### config.mk
export PLATFORM = ihp-sg13g2
export DESIGN_NAME = mem_access_unit
export DESIGN_NICKNAME = d
export VERILOG_FILES = /design/src/rtl/mau_pkg.sv /design/src/rtl/mau_lane_merge.sv /design/src/rtl/mem_access_unit.sv
export SDC_FILE = /design/constraint.sdc
export NUM_CORES = 1
export LEC_CHECK = 0
export BUFFER_PORTS_ARGS = -buffer_cell sg13g2_buf_4
export CAP_MARGIN = 40
export CORE_MARGIN = 20
export CORE_UTILIZATION = 35
export CTS_CLUSTER_SIZE = 5
export DETAILED_ROUTE_END_ITERATION = 12
export GPL_TIMING_DRIVEN = 0
export MAX_ROUTING_LAYER = Metal4
export SETUP_SLACK_MARGIN = 0.4
export SLEW_MARGIN = 10
export SYNTH_ARGS = -nofsm -noshare
export SYNTH_HDL_FRONTEND = slang
export SYNTH_SLANG_ARGS = --single-unit
### constraint.sdc
create_clock -name clk -period 1.4 [get_ports clk]
set_input_delay 0 -clock clk [delete_from_list [all_inputs] [get_ports clk]]
set_output_delay 0 -clock clk [all_outputs]
set_load 0.01 [all_outputs]
### src/rtl/mau_pkg.sv
// Shared types and constants for the memory access unit.
package mau_pkg;

    // Request size codes; SZ_BAD always faults.
    localparam logic [1:0] SZ_BYTE = 2'd0;
    localparam logic [1:0] SZ_HALF = 2'd1;
    localparam logic [1:0] SZ_WORD = 2'd2;
    localparam logic [1:0] SZ_BAD  = 2'd3;

    // Little-endian byte lanes within a 32-bit word.
    localparam logic [1:0] LANE_B0 = 2'd0;
    localparam logic [1:0] LANE_B1 = 2'd1;
    localparam logic [1:0] LANE_B2 = 2'd2;
    localparam logic [1:0] LANE_B3 = 2'd3;

    typedef enum logic [1:0] {
        IDLE   = 2'd0,
        ACCESS = 2'd1,
        WRITE  = 2'd2,
        RESP   = 2'd3
    } state_t;

endpackage

### src/rtl/mau_lane_merge.sv
// Lane handling: load extraction with sign/zero extension, and store merge
// of a sub-word into the word read back from memory.
module mau_lane_merge
    import mau_pkg::*;
(
    input  logic [31:0] rdata,
    input  logic [1:0]  size,
    input  logic [1:0]  lane,
    input  logic        sgn,
    input  logic [15:0] wdata,
    output logic [31:0] load_data,
    output logic [31:0] merged
);

    logic [7:0]  byte_sel;
    logic [15:0] half_sel;

    // Select the addressed byte/half and extend it to 32 bits.
    always_comb begin
        byte_sel  = rdata[7:0];
        half_sel  = lane[1] ? rdata[31:16] : rdata[15:0];
        load_data = rdata;
        case (lane)
            LANE_B0: byte_sel = rdata[7:0];
            LANE_B1: byte_sel = rdata[15:8];
            LANE_B2: byte_sel = rdata[23:16];
            LANE_B3: byte_sel = rdata[31:24];
            default: byte_sel = rdata[7:0];
        endcase
        case (size)
            SZ_BYTE: load_data = {{24{sgn & byte_sel[7]}}, byte_sel};
            SZ_HALF: load_data = {{16{sgn & half_sel[15]}}, half_sel};
            default: load_data = rdata;
        endcase
    end

    // Overwrite only the addressed lane(s) of the old word.
    always_comb begin
        merged = rdata;
        if (size == SZ_BYTE) begin
            case (lane)
                LANE_B0: merged[7:0]   = wdata[7:0];
                LANE_B1: merged[15:8]  = wdata[7:0];
                LANE_B2: merged[23:16] = wdata[7:0];
                LANE_B3: merged[31:24] = wdata[7:0];
                default: merged        = rdata;
            endcase
        end else if (size == SZ_HALF) begin
            if (lane[1]) merged[31:16] = wdata;
            else         merged[15:0]  = wdata;
        end
    end

endmodule

### src/rtl/mem_access_unit.sv
// Load/store initiator: accepts byte-addressed requests, checks them, and
// drives a word-addressed memory, using read-modify-write for sub-word stores.
module mem_access_unit
    import mau_pkg::*;
#(
    parameter int ADDR_W = 8
) (
    input  logic              clk,
    input  logic              rst,
    input  logic              clk_enable,
    input  logic              req_valid,
    output logic              req_ready,
    input  logic              req_write,
    input  logic [1:0]        req_size,
    input  logic              req_signed,
    input  logic [31:0]       req_addr,
    input  logic [31:0]       req_wdata,
    output logic              resp_valid,
    output logic [31:0]       resp_data,
    output logic              resp_fault,
    output logic [ADDR_W-1:0] mem_r_address,
    input  logic [31:0]       mem_r_data,
    output logic [ADDR_W-1:0] mem_w_address,
    output logic [31:0]       mem_w_data,
    output logic              mem_w_enable
);

    state_t            state, state_nxt;
    logic              lat_write;
    logic [1:0]        lat_size;
    logic              lat_signed;
    logic [ADDR_W-1:0] lat_idx;
    logic [1:0]        lat_lane;
    logic [31:0]       lat_wdata;
    logic [31:0]       merged_q;
    logic              req_fault;
    logic [31:0]       load_data;
    logic [31:0]       merged;

    mau_lane_merge u_lane (
        .rdata     (mem_r_data),
        .size      (lat_size),
        .lane      (lat_lane),
        .sgn       (lat_signed),
        .wdata     (lat_wdata[15:0]),
        .load_data (load_data),
        .merged    (merged)
    );

    // Alignment, size and range check on the incoming request.
    always_comb begin
        req_fault = 1'b0;
        if (req_size == SZ_BAD)                         req_fault = 1'b1;
        if (req_size == SZ_HALF && req_addr[0])         req_fault = 1'b1;
        if (req_size == SZ_WORD && req_addr[1:0] != 2'b00) req_fault = 1'b1;
        if (req_addr[31:ADDR_W+2] != '0)                req_fault = 1'b1;
    end

    // Next-state logic and memory-side outputs.
    always_comb begin
        state_nxt = state;
        case (state)
            IDLE:    if (req_valid) state_nxt = req_fault ? RESP : ACCESS;
            ACCESS:  state_nxt = (lat_write && lat_size != SZ_WORD) ? WRITE : RESP;
            WRITE:   state_nxt = RESP;
            RESP:    state_nxt = IDLE;
            default: state_nxt = IDLE;
        endcase
    end

    assign req_ready     = (state == IDLE);
    assign resp_valid    = (state == RESP);
    assign mem_r_address = lat_idx;
    assign mem_w_address = lat_idx;
    assign mem_w_data    = (state == WRITE) ? merged_q : lat_wdata;
    // Gating with rst drops a write that would otherwise land on the reset edge.
    assign mem_w_enable  = !rst && ((state == WRITE) ||
                           (state == ACCESS && lat_write && lat_size == SZ_WORD));

    // State, request latches and response registers; everything holds while clk_enable is low.
    always_ff @(posedge clk) begin
        if (rst) begin
            state      <= IDLE;
            lat_write  <= 1'b0;
            lat_size   <= 2'd0;
            lat_signed <= 1'b0;
            lat_idx    <= '0;
            lat_lane   <= 2'd0;
            lat_wdata  <= 32'd0;
            merged_q   <= 32'd0;
            resp_data  <= 32'd0;
            resp_fault <= 1'b0;
        end else if (clk_enable) begin
            state <= state_nxt;
            case (state)
                IDLE: begin
                    if (req_valid) begin
                        lat_write  <= req_write;
                        lat_size   <= req_size;
                        lat_signed <= req_signed;
                        lat_idx    <= req_addr[ADDR_W+1:2];
                        lat_lane   <= req_addr[1:0];
                        lat_wdata  <= req_wdata;
                        resp_data  <= 32'd0;
                        resp_fault <= req_fault;
                    end
                end
                ACCESS: begin
                    if (!lat_write) resp_data <= load_data;
                    merged_q <= merged;
                end
                default: ;
            endcase
        end
    end

endmodule

==> summary.md, run 1 <==
| Metric | Value |
|---|---|
| Yosys reg bits | `113` |
| R2R Setup Slk | `-0.02 ns` |
| Placer Congestion | `around 0.75` |
| CP arrival | `approximately 1.7 ns` |
| Place WS | `-0.361 ns` |
| CTS tree | `done` |
| Metal3 wire len | `between 15000 and 20000 microns` |
| Outcome | `finished, violations left` |
| Total Routing Usage GR | `between 15 and 20%` |
| Multi-input gate area | `just over 6000 sq um` |
| Most common cell in the synthesized netlist | `dfrbpq_1` |
| Pins Over Slew Limit | `0` |
| Detailed placement HPWL | `roughly 29000 microns` |
| Layout area overhead | `93.0%` |
| Gr ovfl total | `0` |
| Final core utilization | `70.1%` |
| CTS buffer count | `around 50` |
| Worst-Skew Late Latency | `between 0.3 and 0.4 ns` |
| Hold Fails Final Rpt | `0` |
| Hold Path Class | `input pin to flip-flop` |
| Root buffer cell | `buf_8` |
| Seq/Total Area, Yosys | `between 40% and 50%` |
| Layout Skew | `~0.0072 ns` |
| Violated checks | `fanout limit, setup timing` |
| Worst-Margin Slew | `approximately 0.28 ns` |
| Syn_area_per_cell | `approximately 16 sq um` |
| Post-Synthesis Cell Area | `11900 sq um` |
| Top cells by area, synth | `dfrbpq_1 47%, a21oi_1 7.1%, nand2_1 6.3%, mux2_1 6.3%, o21ai_1 4.1%` |
| Maximum vdd drop | `0.0168 V` |
| Tap Cells | `0` |
| Tot Pwr | `around 0.011 W` |
| Die Width | `224 microns` |
| Hold Slack | `approximately 0.10 ns` |
| Vias in the first global route | `8046` |
| WS Path Type | `flip-flop to flip-flop` |
| Reg-to-Reg End | `resp_data[1]` |
| Top cells by count, synth | `113 x dfrbpq_1, 103 x nand2_1, 93 x a21oi_1, 54 x o21ai_1` |
| Filler cells | `roughly 1400` |
| CP required | `1.65 ns` |
| Unrepaired setup endpoints after global routing | `true` |
| Reg2Reg Depth | `11` |
| PwrDens | `~500 nW/um^2` |
| Max cap viols | `0` |
| Via count | `roughly 8000` |
| Fin crit period | `approximately 1.4 ns` |
| Share of cells above drive strength 1 | `between 30% and 40%` |
| Final setup fails | `1` |
| CP max FO | `5` |
| Residual DRC count | `0` |
| FF/Latch Area | `approximately 5500 sq um` |
| WL/cell | `around 34 microns` |
| CP startpoint | `lat_size[0]` |
| Ports | `roughly 190` |
| Core Area | `approximately 33000 sq um` |
| Clock Path Buffers | `3` |
| Wire length on Metal2 | `approximately 23000 microns` |
| H-Tree Depth | `5` |
| DR WL Metal4 | `3190 microns` |
| Cells after synthesis | `745` |
| CP Launch Type | `flip-flop` |
| Initial Util | `36.3%` |
| Max-fanout violation count | `1` |
| WL final | `~46000 microns` |
| Std cell rows | `47` |
| IO buf count | `between 150 and 200` |
| Yosys top cell area share | `a little under half` |
| Hold depth | `4` |
| Global-route wire length before repair | `62300 microns` |
| RR Startpoint | `lat_size[0]` |
| Clock Sinks | `about 110` |
| DR iter-0 viols | `581` |
| FMAX | `a little over 700 MHz` |
| Static leakage | `903 nW` |
| Ys flop type | `dfrbpq_1` |
| Initial antenna violation count | `0` |
| YS warnings | `1` |
| Placed inst area | `approximately 16000 sq um` |
| Post-route antenna net violation count | `0` |
| Slew HR | `around 89%` |
| Post-route clock period utilization | `101%` |
| Setup crit end kind | `flip-flop` |
| Inserted Diodes | `0` |
| Via density | `approximately 6` |
| Die Area | `about 50000 sq um` |
| Slack of the critical path | `-0.0163 ns` |
| Layout Nets | `approximately 1400` |
| Largest net degree at the start of global routing | `17` |
| Reg clk slew, reported paths | `around 0.020 ns` |
| Chip height | `approximately 220 microns` |
| DRT Pass-1 Iters | `4` |
| Critical Path End | `resp_data[1]` |
| Final Instance Area | `approximately 23000 sq um` |
| Yosys cell types | `32` |
| Area leader, netlist | `dfrbpq_1` |
==> state kept, by name (all words and copies together) (netlist names) <==
name,flops
lat_wdata,32
merged_q,32
resp_data,32
mem_r_address,8
lat_lane,2
lat_size,2
state,2
lat_signed,1
lat_write,1
resp_fault,1
==> power by group <==
part           switching [W]  total (W)  internal, W
Clock                0.00140    0.00482      0.00341
Combinational       0.000783    0.00196      0.00118
Sequential         0.0000774    0.00463      0.00455
==> cell families after synthesis <==
family | after synthesis | synth area share [%]
buffers and inverters | 91 | 7.01
other | 1 | 0.0612
AO/OA/AOI/OAI | 218 | 19.0
flip-flops | 113 | 46.7
AND/OR/NAND/NOR | 279 | 20.3
multiplexers | 43 | 6.91
==> final cells by class <==
| type | instances | share of cell area (%) |
|---|---|---|
| repair buffers | 431 | 31.8 |
| multi-input cells | 540 | 26.4 |
| flip-flops and latches | 113 | 24.2 |
| plain buffers | 84 | 6.81 |
| clock buffers | 49 | 6.57 |
| tie cells | 113 | 3.58 |
| clock inverters | 15 | 0.357 |
| inverters | 7 | 0.246 |
==> how the worst min path moves through the flow <==
| stage | startpoint | to | slack (ns) |
|---|---|---|---|
| after floorplan | req_addr[0] | lat_lane[0] | 0.11 |
| after global routing | rst | lat_wdata[23] | 0.11 |
| final | rst | lat_wdata[23] | 0.10 |
| after CTS | rst | lat_wdata[23] | 0.07 |
| after global placement | req_addr[7] | mem_r_address[5] | 0.17 |
| after detailed placement | req_wdata[4] | lat_wdata[4] | 0.17 |
==> cell usage in the layout (no fill, tap or decap), types with 2 or more instances in the layout <==
| cell type | n |
|---|---|
| nor2_1 | 20 |
| mux4_1 | 2 |
| buf_8 | 104 |
| nand2_1 | 43 |
| and3_2 | 2 |
| or2_1 | 2 |
| and2_1 | 13 |
| nand2b_1 | 24 |
| a21o_1 | 24 |
| buf_16 | 60 |
| buf_4 | 176 |
| nor2_2 | 6 |
| nor4_1 | 5 |
| a221oi_1 | 30 |
| buf_1 | 87 |
| o21ai_1 | 54 |
| buf_2 | 34 |
| inv_1 | 18 |
| dfrbpq_2 | 2 |
| dlygate4sd3_1 | 103 |
| a22oi_1 | 17 |
| nand2_2 | 60 |
| nand4_1 | 4 |
| nor2b_2 | 4 |
| inv_2 | 3 |
| nor2b_1 | 13 |
| mux2_1 | 40 |
| nor3_1 | 8 |
| a21oi_2 | 41 |
| and2_2 | 3 |
| nor3_2 | 14 |
| tiehi | 113 |
| dfrbpq_1 | 111 |
| nand3_1 | 41 |
| a21oi_1 | 52 |
| and3_1 | 14 |
==> critical path, stage by stage, from the launching register on <==
cell      delay [ns]
dfrbpq_2        0.19
buf_8           0.08
buf_16          0.07
buf_8           0.07
buf_8           0.07
nand2b_1        0.12
buf_8           0.11
buf_16          0.08
buf_16          0.07
mux2_1          0.14
a221oi_1        0.19
o21ai_1         0.09
==> per-layer routing <==
metal	vias to the layer above	global-route usage, %	part of all wire, %
Metal1	3823	-	-
Metal2	3785	26.7	50
Metal3	426	17.6	43
Metal4	0	1.16	6.9
Metal5	-	-	0
==> timing repair <==
action	in CTS	in global routing
hold endpoints to repair	109	0
setup buffers	58	25
gates cloned	0	0
pin swaps	73	111
setup endpoints to repair	146	148
hold buffers	103	0
resized for setup	242	184
==> through the flow <==
stage,instances,setup TNS [ns]
6_report,1352,-0.0163
5_1_grt,1352,-0.249
4_1_cts,1327,0
3_5_place_dp,1102,-12.71
3_3_place_gp,1042,0
2_1_floorplan,857,0
No activity file was read; power rests on OpenSTA's default activity.
==> run 2: changes to the inputs <==
==> constraint.sdc (replaced) <==
create_clock -name clk -period 1.4 [get_ports clk]
set_input_delay 0.21 -clock clk [delete_from_list [all_inputs] [get_ports clk]]
set_output_delay 0.21 -clock clk [all_outputs]
set_load 0.01 [all_outputs]
==> summary.md, run 2 (synthesis gave the netlist of run 1 again) <==
| Metric | Value |
|---|---|
| FMAX | `589 MHz (-17%)` |
| Residual DRC count | `0 (unchanged)` |
| Share of cells above drive strength 1 | `42.3% (+4.4 points)` |
| CTS buffer count | `49 (unchanged)` |
| Die Width | `224 microns (unchanged)` |
| Detailed placement HPWL | `29800 microns (+1.0%)` |
| Clock Sinks | `113 (unchanged)` |
| TNS Setup | `-9.22 ns (-9.20 ns)` |
| H-Tree Depth | `5 (unchanged)` |
| R2R Setup Slk | `-0.30 ns (-0.28 ns)` |
| Die Area | `50200 sq um (unchanged)` |
| Max cap viols | `0 (unchanged)` |
| Internal power | `0.00909 W (-0.65%)` |
| CP startpoint | `lat_size[0]` |
| Layout Nets | `1382 (-4.2%)` |
| Via density | `5.93 (-0.25%)` |
| Placer Congestion | `0.749 (-0.36%)` |
| CP max FO | `2 (-3)` |
| Chip height | `224 microns (unchanged)` |
| Most frequent cells in the layout | `175 x buf_4, 113 x tiehi, 103 x dfrbpq_1, 99 x buf_8, 65 x buf_16` |
| Slowest-stage cell, CP | `dfrbpq_2` |
| Global-route wire length before repair | `58700 microns (-5.8%)` |
| DR iter-0 viols | `536 (-7.7%)` |
| Wire length on Metal2 | `20900 microns (-8.7%)` |
| Largest net degree at the start of global routing | `17 (unchanged)` |
| Layout area overhead | `86.7%` |
| Total Routing Usage GR | `14.5% (-0.87 points)` |
| Reg clk slew, reported paths | `0.02 ns (about the same)` |
| Sequential power share | `41.0% (+0.4 points)` |
| Static leakage | `936 nW (+3.7%)` |
| Placed inst area | `15800 sq um (about the same)` |
| Place WS | `-0.344 ns (+0.0163 ns)` |
| Post-route antenna net violation count | `0 (unchanged)` |
| Core Area | `32700 sq um (unchanged)` |
| CTS tree | `done` |
| Reg2Reg Depth | `18 (+7)` |
| Layout Skew | `0.0190 ns (+0.0118 ns)` |
| Final Instance Area | `22100 sq um (-3.3%)` |
| CP delay by family, top | `buffers and inverters` |
| CP Launch Type | `flip-flop` |
| Worst-Skew Late Latency | `0.38 ns (about the same)` |
| Final Instance Count excl. Fillers | `1291 (-4.5%)` |
| Std cell rows | `47 (unchanged)` |
| Sw Ratio | `19.6% (-0.23 points)` |
| Ports | `188 (unchanged)` |
| Tot Pwr | `0.0113 W (-0.94%)` |
| WL/cell | `33.7 microns (-0.59%)` |
| IO buf count | `185 (unchanged)` |
| Tap Cells | `0 (unchanged)` |
| RR Startpoint | `lat_size[0]` |
| WL final | `43600 microns (-5.1%)` |
| Critical Path End | `state[0]` |
| Worst-Margin Slew | `0.311 ns (+0.0347 ns)` |
| Hold Path Class | `input pin to flip-flop` |
| Setup crit end kind | `flip-flop` |
| Clock network fraction of design power | `42.4% (+0.2 points)` |
| Unrepaired setup endpoints after global routing | `true` |
| Vias in the first global route | `7581 (-5.8%)` |
| Reg-to-Reg End | `state[0]` |
| Outcome | `finished, violations left` |
| DRT Pass-1 Iters | `7 (+3)` |
| Critical path depth | `18 (+7)` |
| WS Path Type | `flip-flop to flip-flop` |
| Clock Path Buffers | `3 (unchanged)` |
| Worst-path cell chain | `buf_8 > buf_16 > buf_16 > buf_16 > nor2_2 > buf_1 > buf_1 > buf_2 > buf_2 > buf_2 > buf_2 > buf_2 > buf_2 > buf_2 > buf_2 > buf_2 > o21ai_1 > a221oi_1` |
| PwrDens | `510 nW/um^2 (+2.4%)` |
| Metal3 wire len | `19600 microns (-1.0%)` |
| Most frequent CP cell | `buf_2` |
| Hold Fails Final Rpt | `0 (unchanged)` |
| Via count | `7652 (-4.8%)` |
| Slew HR | `87.6% (-1.4 points)` |
| Inserted Diodes | `0 (unchanged)` |
| Root buffer cell | `buf_8` |
| Gr ovfl total | `0 (unchanged)` |
| Hold depth | `3 (-1)` |
| Pins Over Slew Limit | `0 (unchanged)` |
| Initial antenna violation count | `0 (unchanged)` |
| Fin crit period | `1.70 ns (+0.282 ns)` |
| Worst path max stage delay | `0.19 ns (about the same)` |
| Final setup fails | `129 (+128)` |
| Comb power frac | `16.6% (-0.6 points)` |
| WP buf/inv | `15 (+8)` |
| Commonest non-fill, non-tap cell in the layout | `buf_4` |
| Post-route clock period utilization | `121% (+20 points)` |
| Max-fanout violation count | `1 (unchanged)` |
| Slack of the critical path | `-0.298 ns (-0.282 ns)` |
| Initial Util | `36.3% (unchanged)` |
| Violated checks | `fanout limit, setup timing` |
| DR WL Metal4 | `3070 microns (-3.7%)` |
| Placed instance count | `1102 (unchanged)` |
| Switch Pwr | `0.00221 W (-2.1%)` |
| CP required | `1.63 ns (-0.02 ns)` |
| Biggest regs | `lat_wdata: 32 flops, merged_q: 32 flops, resp_data: 32 flops` |
| Maximum vdd drop | `0.0131 V (-22%)` |
| CP arrival | `1.93 ns (+0.27 ns)` |
-- run 2: worst register-to-register path: stages (launching register included) --
cell and delay, ns:
dfrbpq_2 0.19, buf_8 0.08, buf_16 0.07, buf_16 0.07, buf_16 0.07, nor2_2 0.07
buf_1 0.10, buf_1 0.07, buf_2 0.07, buf_2 0.07, buf_2 0.07, buf_2 0.08
buf_2 0.08, buf_2 0.07, buf_2 0.06, buf_2 0.07, buf_2 0.07, o21ai_1 0.06
a221oi_1 0.15
-- run 2: timing repair --
| action | 4_1_cts | 5_1_grt |
|---|---|---|
| gates resized for setup | 265 | 196 |
| setup endpoints to repair | 147 | 157 |
| setup buffers | 62 | 16 |
| gates cloned | 0 | 0 |
| hold buffers | 36 | 11 |
| pin swaps | 95 | 96 |
| endpoints found under the hold margin | 36 | 11 |
-- run 2: per-stage QoR --
step | utilization, % | hold WS (ns)
2_1_floorplan | - | 0.266
3_3_place_gp | 47.0 | 0.280
3_5_place_dp | 48.4 | 0.287
4_1_cts | 62.7 | 0.0000132
5_1_grt | 67.8 | -0.00203
6_report | 67.8 | 0.0178
-- run 2: worst min path at each step --
stage | start | to | slack (ns)
final | req_wdata[13] | lat_wdata[13] | 0.02
after global placement | resp_data[4] | resp_data[4] | 0.28
after global routing | mem_r_data[18] | resp_data[18] | -0.002
after CTS | req_addr[1] | lat_lane[1] | 0.00001
after floorplan | merged_q[9] | merged_q[9] | 0.27
after detailed placement | resp_data[1] | resp_data[1] | 0.29
-- run 2: routing by layer --
| metal | up-vias | share of wire [%] | GRT usage [%] |
|---|---|---|---|
| Metal1 | 3712 | - | - |
| Metal2 | 3521 | 48 | 24.1 |
| Metal3 | 419 | 45 | 17.6 |
| Metal4 | 0 | 7.0 | 0.990 |
| Metal5 | - | 0 | - |
-- run 2: power groups by stage --
stage | Sequential, W | Combinational [W] | Clock (W)
detailed placement | 0.00465 | 0.00106 | 0
global route | 0.00464 | 0.00197 | 0.00502
finish | 0.00463 | 0.00187 | 0.00480
global placement | 0.00465 | 0.000994 | 0
CTS | 0.00462 | 0.00155 | 0.00480
floorplan | 0.00463 | 0.000538 | 0
-- run 2: layout make-up --
class | count | area, sq um
buffer | 84 | 1540
clock buffer | 49 | 1500
clock inverter | 15 | 81.6
fill | 1425 | 10500
inverter | 7 | 54.4
multi-input combinational | 540 | 6100
sequential | 113 | 5550
tie | 113 | 820
timing repair buffer | 370 | 6490
==> run 3: changes to the inputs <==
--- a/config.mk
+++ b/config.mk
@@ -5,6 +5,7 @@
 export SDC_FILE = /design/constraint.sdc
 export NUM_CORES = 1
 export LEC_CHECK = 0
+export ABC_AREA = 1
 export BUFFER_PORTS_ARGS = -buffer_cell sg13g2_buf_4
 export CAP_MARGIN = 40
 export CORE_MARGIN = 20
@@ -18,3 +19,4 @@
 export SYNTH_ARGS = -nofsm -noshare
 export SYNTH_HDL_FRONTEND = slang
 export SYNTH_SLANG_ARGS = --single-unit
+export TNS_END_PERCENT = 30
==> constraint.sdc (replaced) <==
create_clock -name clk -period 1.4 [get_ports clk]
set_input_delay 0.21 -clock clk [delete_from_list [all_inputs] [get_ports clk]]
set_output_delay 0.21 -clock clk [all_outputs]
set_load 0.005 [all_outputs]
==> summary.md, run 3 <==
| Metric | Value |
|---|---|
| Outcome | `finished, violations left` |
| Violated checks | `fanout limit, setup timing` |
| Slew HR | `89.4% (+1.8 points)` |
| Hold Path Class | `input pin to flip-flop` |
| WL/cell | `29.5 microns (-13%)` |
| Slack of the critical path | `-0.124 ns (+0.174 ns)` |
| Top cells by count, synth | `113 x dfrbpq_1, 107 x a21oi_1, 107 x nand2_1, 105 x o21ai_1, 63 x inv_1` |
| Total Routing Usage GR | `13.7% (-0.80 points)` |
| Core Area | `32100 sq um (-1.6%)` |
| CP startpoint | `state[1]` |
| DR iter-0 viols | `397 (-26%)` |
| Hold Fails Final Rpt | `0 (unchanged)` |
| Tap Cells | `0 (unchanged)` |
| Via density | `5.56 (-6.2%)` |
| Setup crit end kind | `primary output` |
| CP max FO | `8 (+6)` |
| Most frequent CP cell | `buf_8` |
| H-Tree Depth | `5 (unchanged)` |
| Worst-Margin Slew | `0.265 ns (-0.0455 ns)` |
| Placer Congestion | `0.768 (+2.6%)` |
| Ys flop type | `dfrbpq_1` |
| DRT Pass-1 Iters | `5 (-2)` |
| Inserted Diodes | `0 (unchanged)` |
| PwrDens | `570 nW/um^2 (+12%)` |
| Pins Over Slew Limit | `0 (unchanged)` |
| Maximum vdd drop | `0.00991 V (-24%)` |
| CP required | `1.19 ns (-0.44 ns)` |
| Biggest regs | `lat_wdata: 32 flops, merged_q: 32 flops, resp_data: 32 flops` |
| CP delay by family, top | `buffers and inverters` |
| Largest net degree at the start of global routing | `17 (unchanged)` |
| Yosys cell types | `28 (-13%)` |
| Yosys reg bits | `113 (unchanged)` |
| CP Launch Type | `flip-flop` |
| Slowest-stage cell, CP | `dfrbpq_1` |
| CP arrival | `1.31 ns (-0.62 ns)` |
| Static leakage | `992 nW (+6.0%)` |
| WL final | `36700 microns (-16%)` |
| YS warnings | `1 (unchanged)` |
| FF/Latch Area | `5550 sq um (about the same)` |
| Initial antenna violation count | `0 (unchanged)` |
| Worst-path cell chain | `buf_8 > nand2_2 > buf_8 > buf_8 > buf_16 > buf_16 > o21ai_1 > buf_4` |
| Ports | `188 (unchanged)` |
| Clock Sinks | `113 (unchanged)` |
| Top cells by area, synth | `dfrbpq_1 48%, a21oi_1 8.4%, o21ai_1 8.3%, nand2_1 6.7%, a21oi_2 3.8%` |
| Max-fanout violation count | `1 (unchanged)` |
| Commonest non-fill, non-tap cell in the layout | `buf_4` |
| Worst path max stage delay | `0.18 ns (about the same)` |
| Placed instance count | `1119 (+1.5%)` |
| Layout area overhead | `72.5%` |
| Final Instance Count excl. Fillers | `1247 (-3.4%)` |
| Clock Path Buffers | `3 (unchanged)` |
| Seq/Total Area, Yosys | `48.1% (+1.4 points)` |
| Via count | `6931 (-9.4%)` |
| Cells after synthesis | `767 (+3.0%)` |
| RR Startpoint | `state[1]` |
| Residual DRC count | `0 (unchanged)` |
| Hold path start | `req_wdata[20]` |
| Fin crit period | `1.52 ns (-0.174 ns)` |
| WP buf/inv | `6 (-9)` |
| Multi-input gate area | `5130 sq um (-16%)` |
| Max cap viols | `0 (unchanged)` |
| Final setup fails | `35 (-73%)` |
| Post-route clock period utilization | `109% (-12 points)` |
| CTS tree | `done` |
| Layout Nets | `1338 (-3.2%)` |
| Global-route wire length before repair | `53500 microns (-8.9%)` |
| Chip height | `221 microns (-1.2%)` |
| Die Width | `221 microns (-1.2%)` |
| Layout Skew | `0.00727 ns (-0.0118 ns)` |
| Post-Synthesis Cell Area | `11500 sq um (-2.9%)` |
| FMAX | `656 MHz (+11%)` |
| Yosys top cell area share | `48.1% (+1.4 points)` |
| Area leader, netlist | `dfrbpq_1` |
| Root buffer cell | `buf_8` |
| Syn_area_per_cell | `15.0 sq um (-5.7%)` |
| Unrepaired setup endpoints after global routing | `true` |
| Share of cells above drive strength 1 | `39.5% (-2.8 points)` |
| WS Path Type | `flip-flop to primary output` |
| Die Area | `49000 sq um (-2.4%)` |
| Detailed placement HPWL | `28200 microns (-5.1%)` |
| Worst-Skew Late Latency | `0.37 ns (about the same)` |
| Final core utilization | `61.8% (-6.0 points)` |
| Initial Util | `35.8% (-0.49 points)` |
| Post-route antenna net violation count | `0 (unchanged)` |
| CTS buffer count | `49 (unchanged)` |
| IO buf count | `186 (+0.54%)` |
| Filler cells | `1592 (+12%)` |
| Most common cell in the synthesized netlist | `dfrbpq_1` |
| Vias in the first global route | `7303 (-3.7%)` |
| Gr ovfl total | `0 (unchanged)` |
| Reg clk slew, reported paths | `0.02 ns (about the same)` |
| Most frequent cells in the layout | `180 x buf_4, 113 x tiehi, 106 x dfrbpq_1, 105 x o21ai_1, 98 x nand2_1` |
| Std cell rows | `47 (unchanged)` |
run 3: cell types whose count changed in the layout (fill, tap and decap cells not counted), sizes merged, moves of 16 or more:
cell         before  now
a21o             24    0
a21oi            93  137
a221oi           30    9
and3             16    0
buf             456  404
dlygate4sd3      47   17
inv              22   85
mux2             41    9
nand2           103  141
nand2b           25    1
nor3             22    4
o21ai            54  105
run 3: final timing paths:
kind                   endpoint  slack [ns]  depth (start not counted)
setup / recovery  mem_w_data[1]       -0.12                          8
hold reg to reg   lat_wdata[24]        0.29                          2
setup reg to reg  resp_data[29]       -0.01                         13
hold / removal    lat_wdata[20]        0.02                          3
run 3: tightest hold or removal path, delay by kind of cell:
family	cells	cell delay [ns]
buffers and inverters	2	0.09
AOI/OAI and AO/OA	1	0.05
run 3: layout make-up:
cell class,count,area share [%]
multi-input combinational,515,25.8
sequential,113,27.9
clock inverter,15,0.411
timing repair buffer,304,25.9
tie,113,4.13
buffer,68,5.87
clock buffer,49,7.57
inverter,70,2.34
run 3: kinds of logic (layout without fill, tap and decap cells):
logic type	count (synthesis)	count (layout)	share of synthesized area [%]
AO/OA/AOI/OAI	281	281	24.4
AND/OR/NAND/NOR	225	225	16.4
buffers and inverters	138	506	9.66
flip-flops	113	113	48.1
multiplexers	9	9	1.42
other	1	113	0.0630
run 3: per-stage QoR:
| stage | setup TNS, ns | instance area, sq um | worst slack, ns | hold WS [ns] | total power (W) |
|---|---|---|---|---|---|
| 6_report | -2.71 | 19900 | -0.124 | 0.0160 | 0.0113 |
| 5_1_grt | -5.95 | 19900 | -0.206 | 0.000642 | 0.0117 |
| 4_1_cts | -3.38 | 19500 | -0.175 | 0.000302 | 0.0112 |
| 3_5_place_dp | -17.73 | 15400 | -0.435 | 0.285 | 0.00595 |
| 3_3_place_gp | -2.33 | 15000 | -0.182 | 0.279 | 0.00587 |
| 2_1_floorplan | 0 | 12300 | 0.335 | 0.269 | 0.00528 |
run 3: timing repair:
| item | in CTS | in global routing |
|---|---|---|
| hold endpoints to repair | 17 | 0 |
| resized for setup | 275 | 40 |
| pin swaps | 99 | 60 |
| hold buffers | 17 | 0 |
| setup buffers | 31 | 16 |
| cloned | 0 | 0 |
| endpoints found under the setup margin | 146 | 150 |
run 3: report_power, final:
group	internal (W)	switching (W)
logic	0.00101	0.000834
clock network	0.00341	0.00138
registers	0.00461	0.0000684
total	0.00903	0.00229
run 3: layer usage:
layer | wire, microns | track usage, %
Metal3 | 17000 | 16.5
Metal2 | 17500 | 23.1
Metal4 | 2260 | 0.878
Metal5 | 0 | -
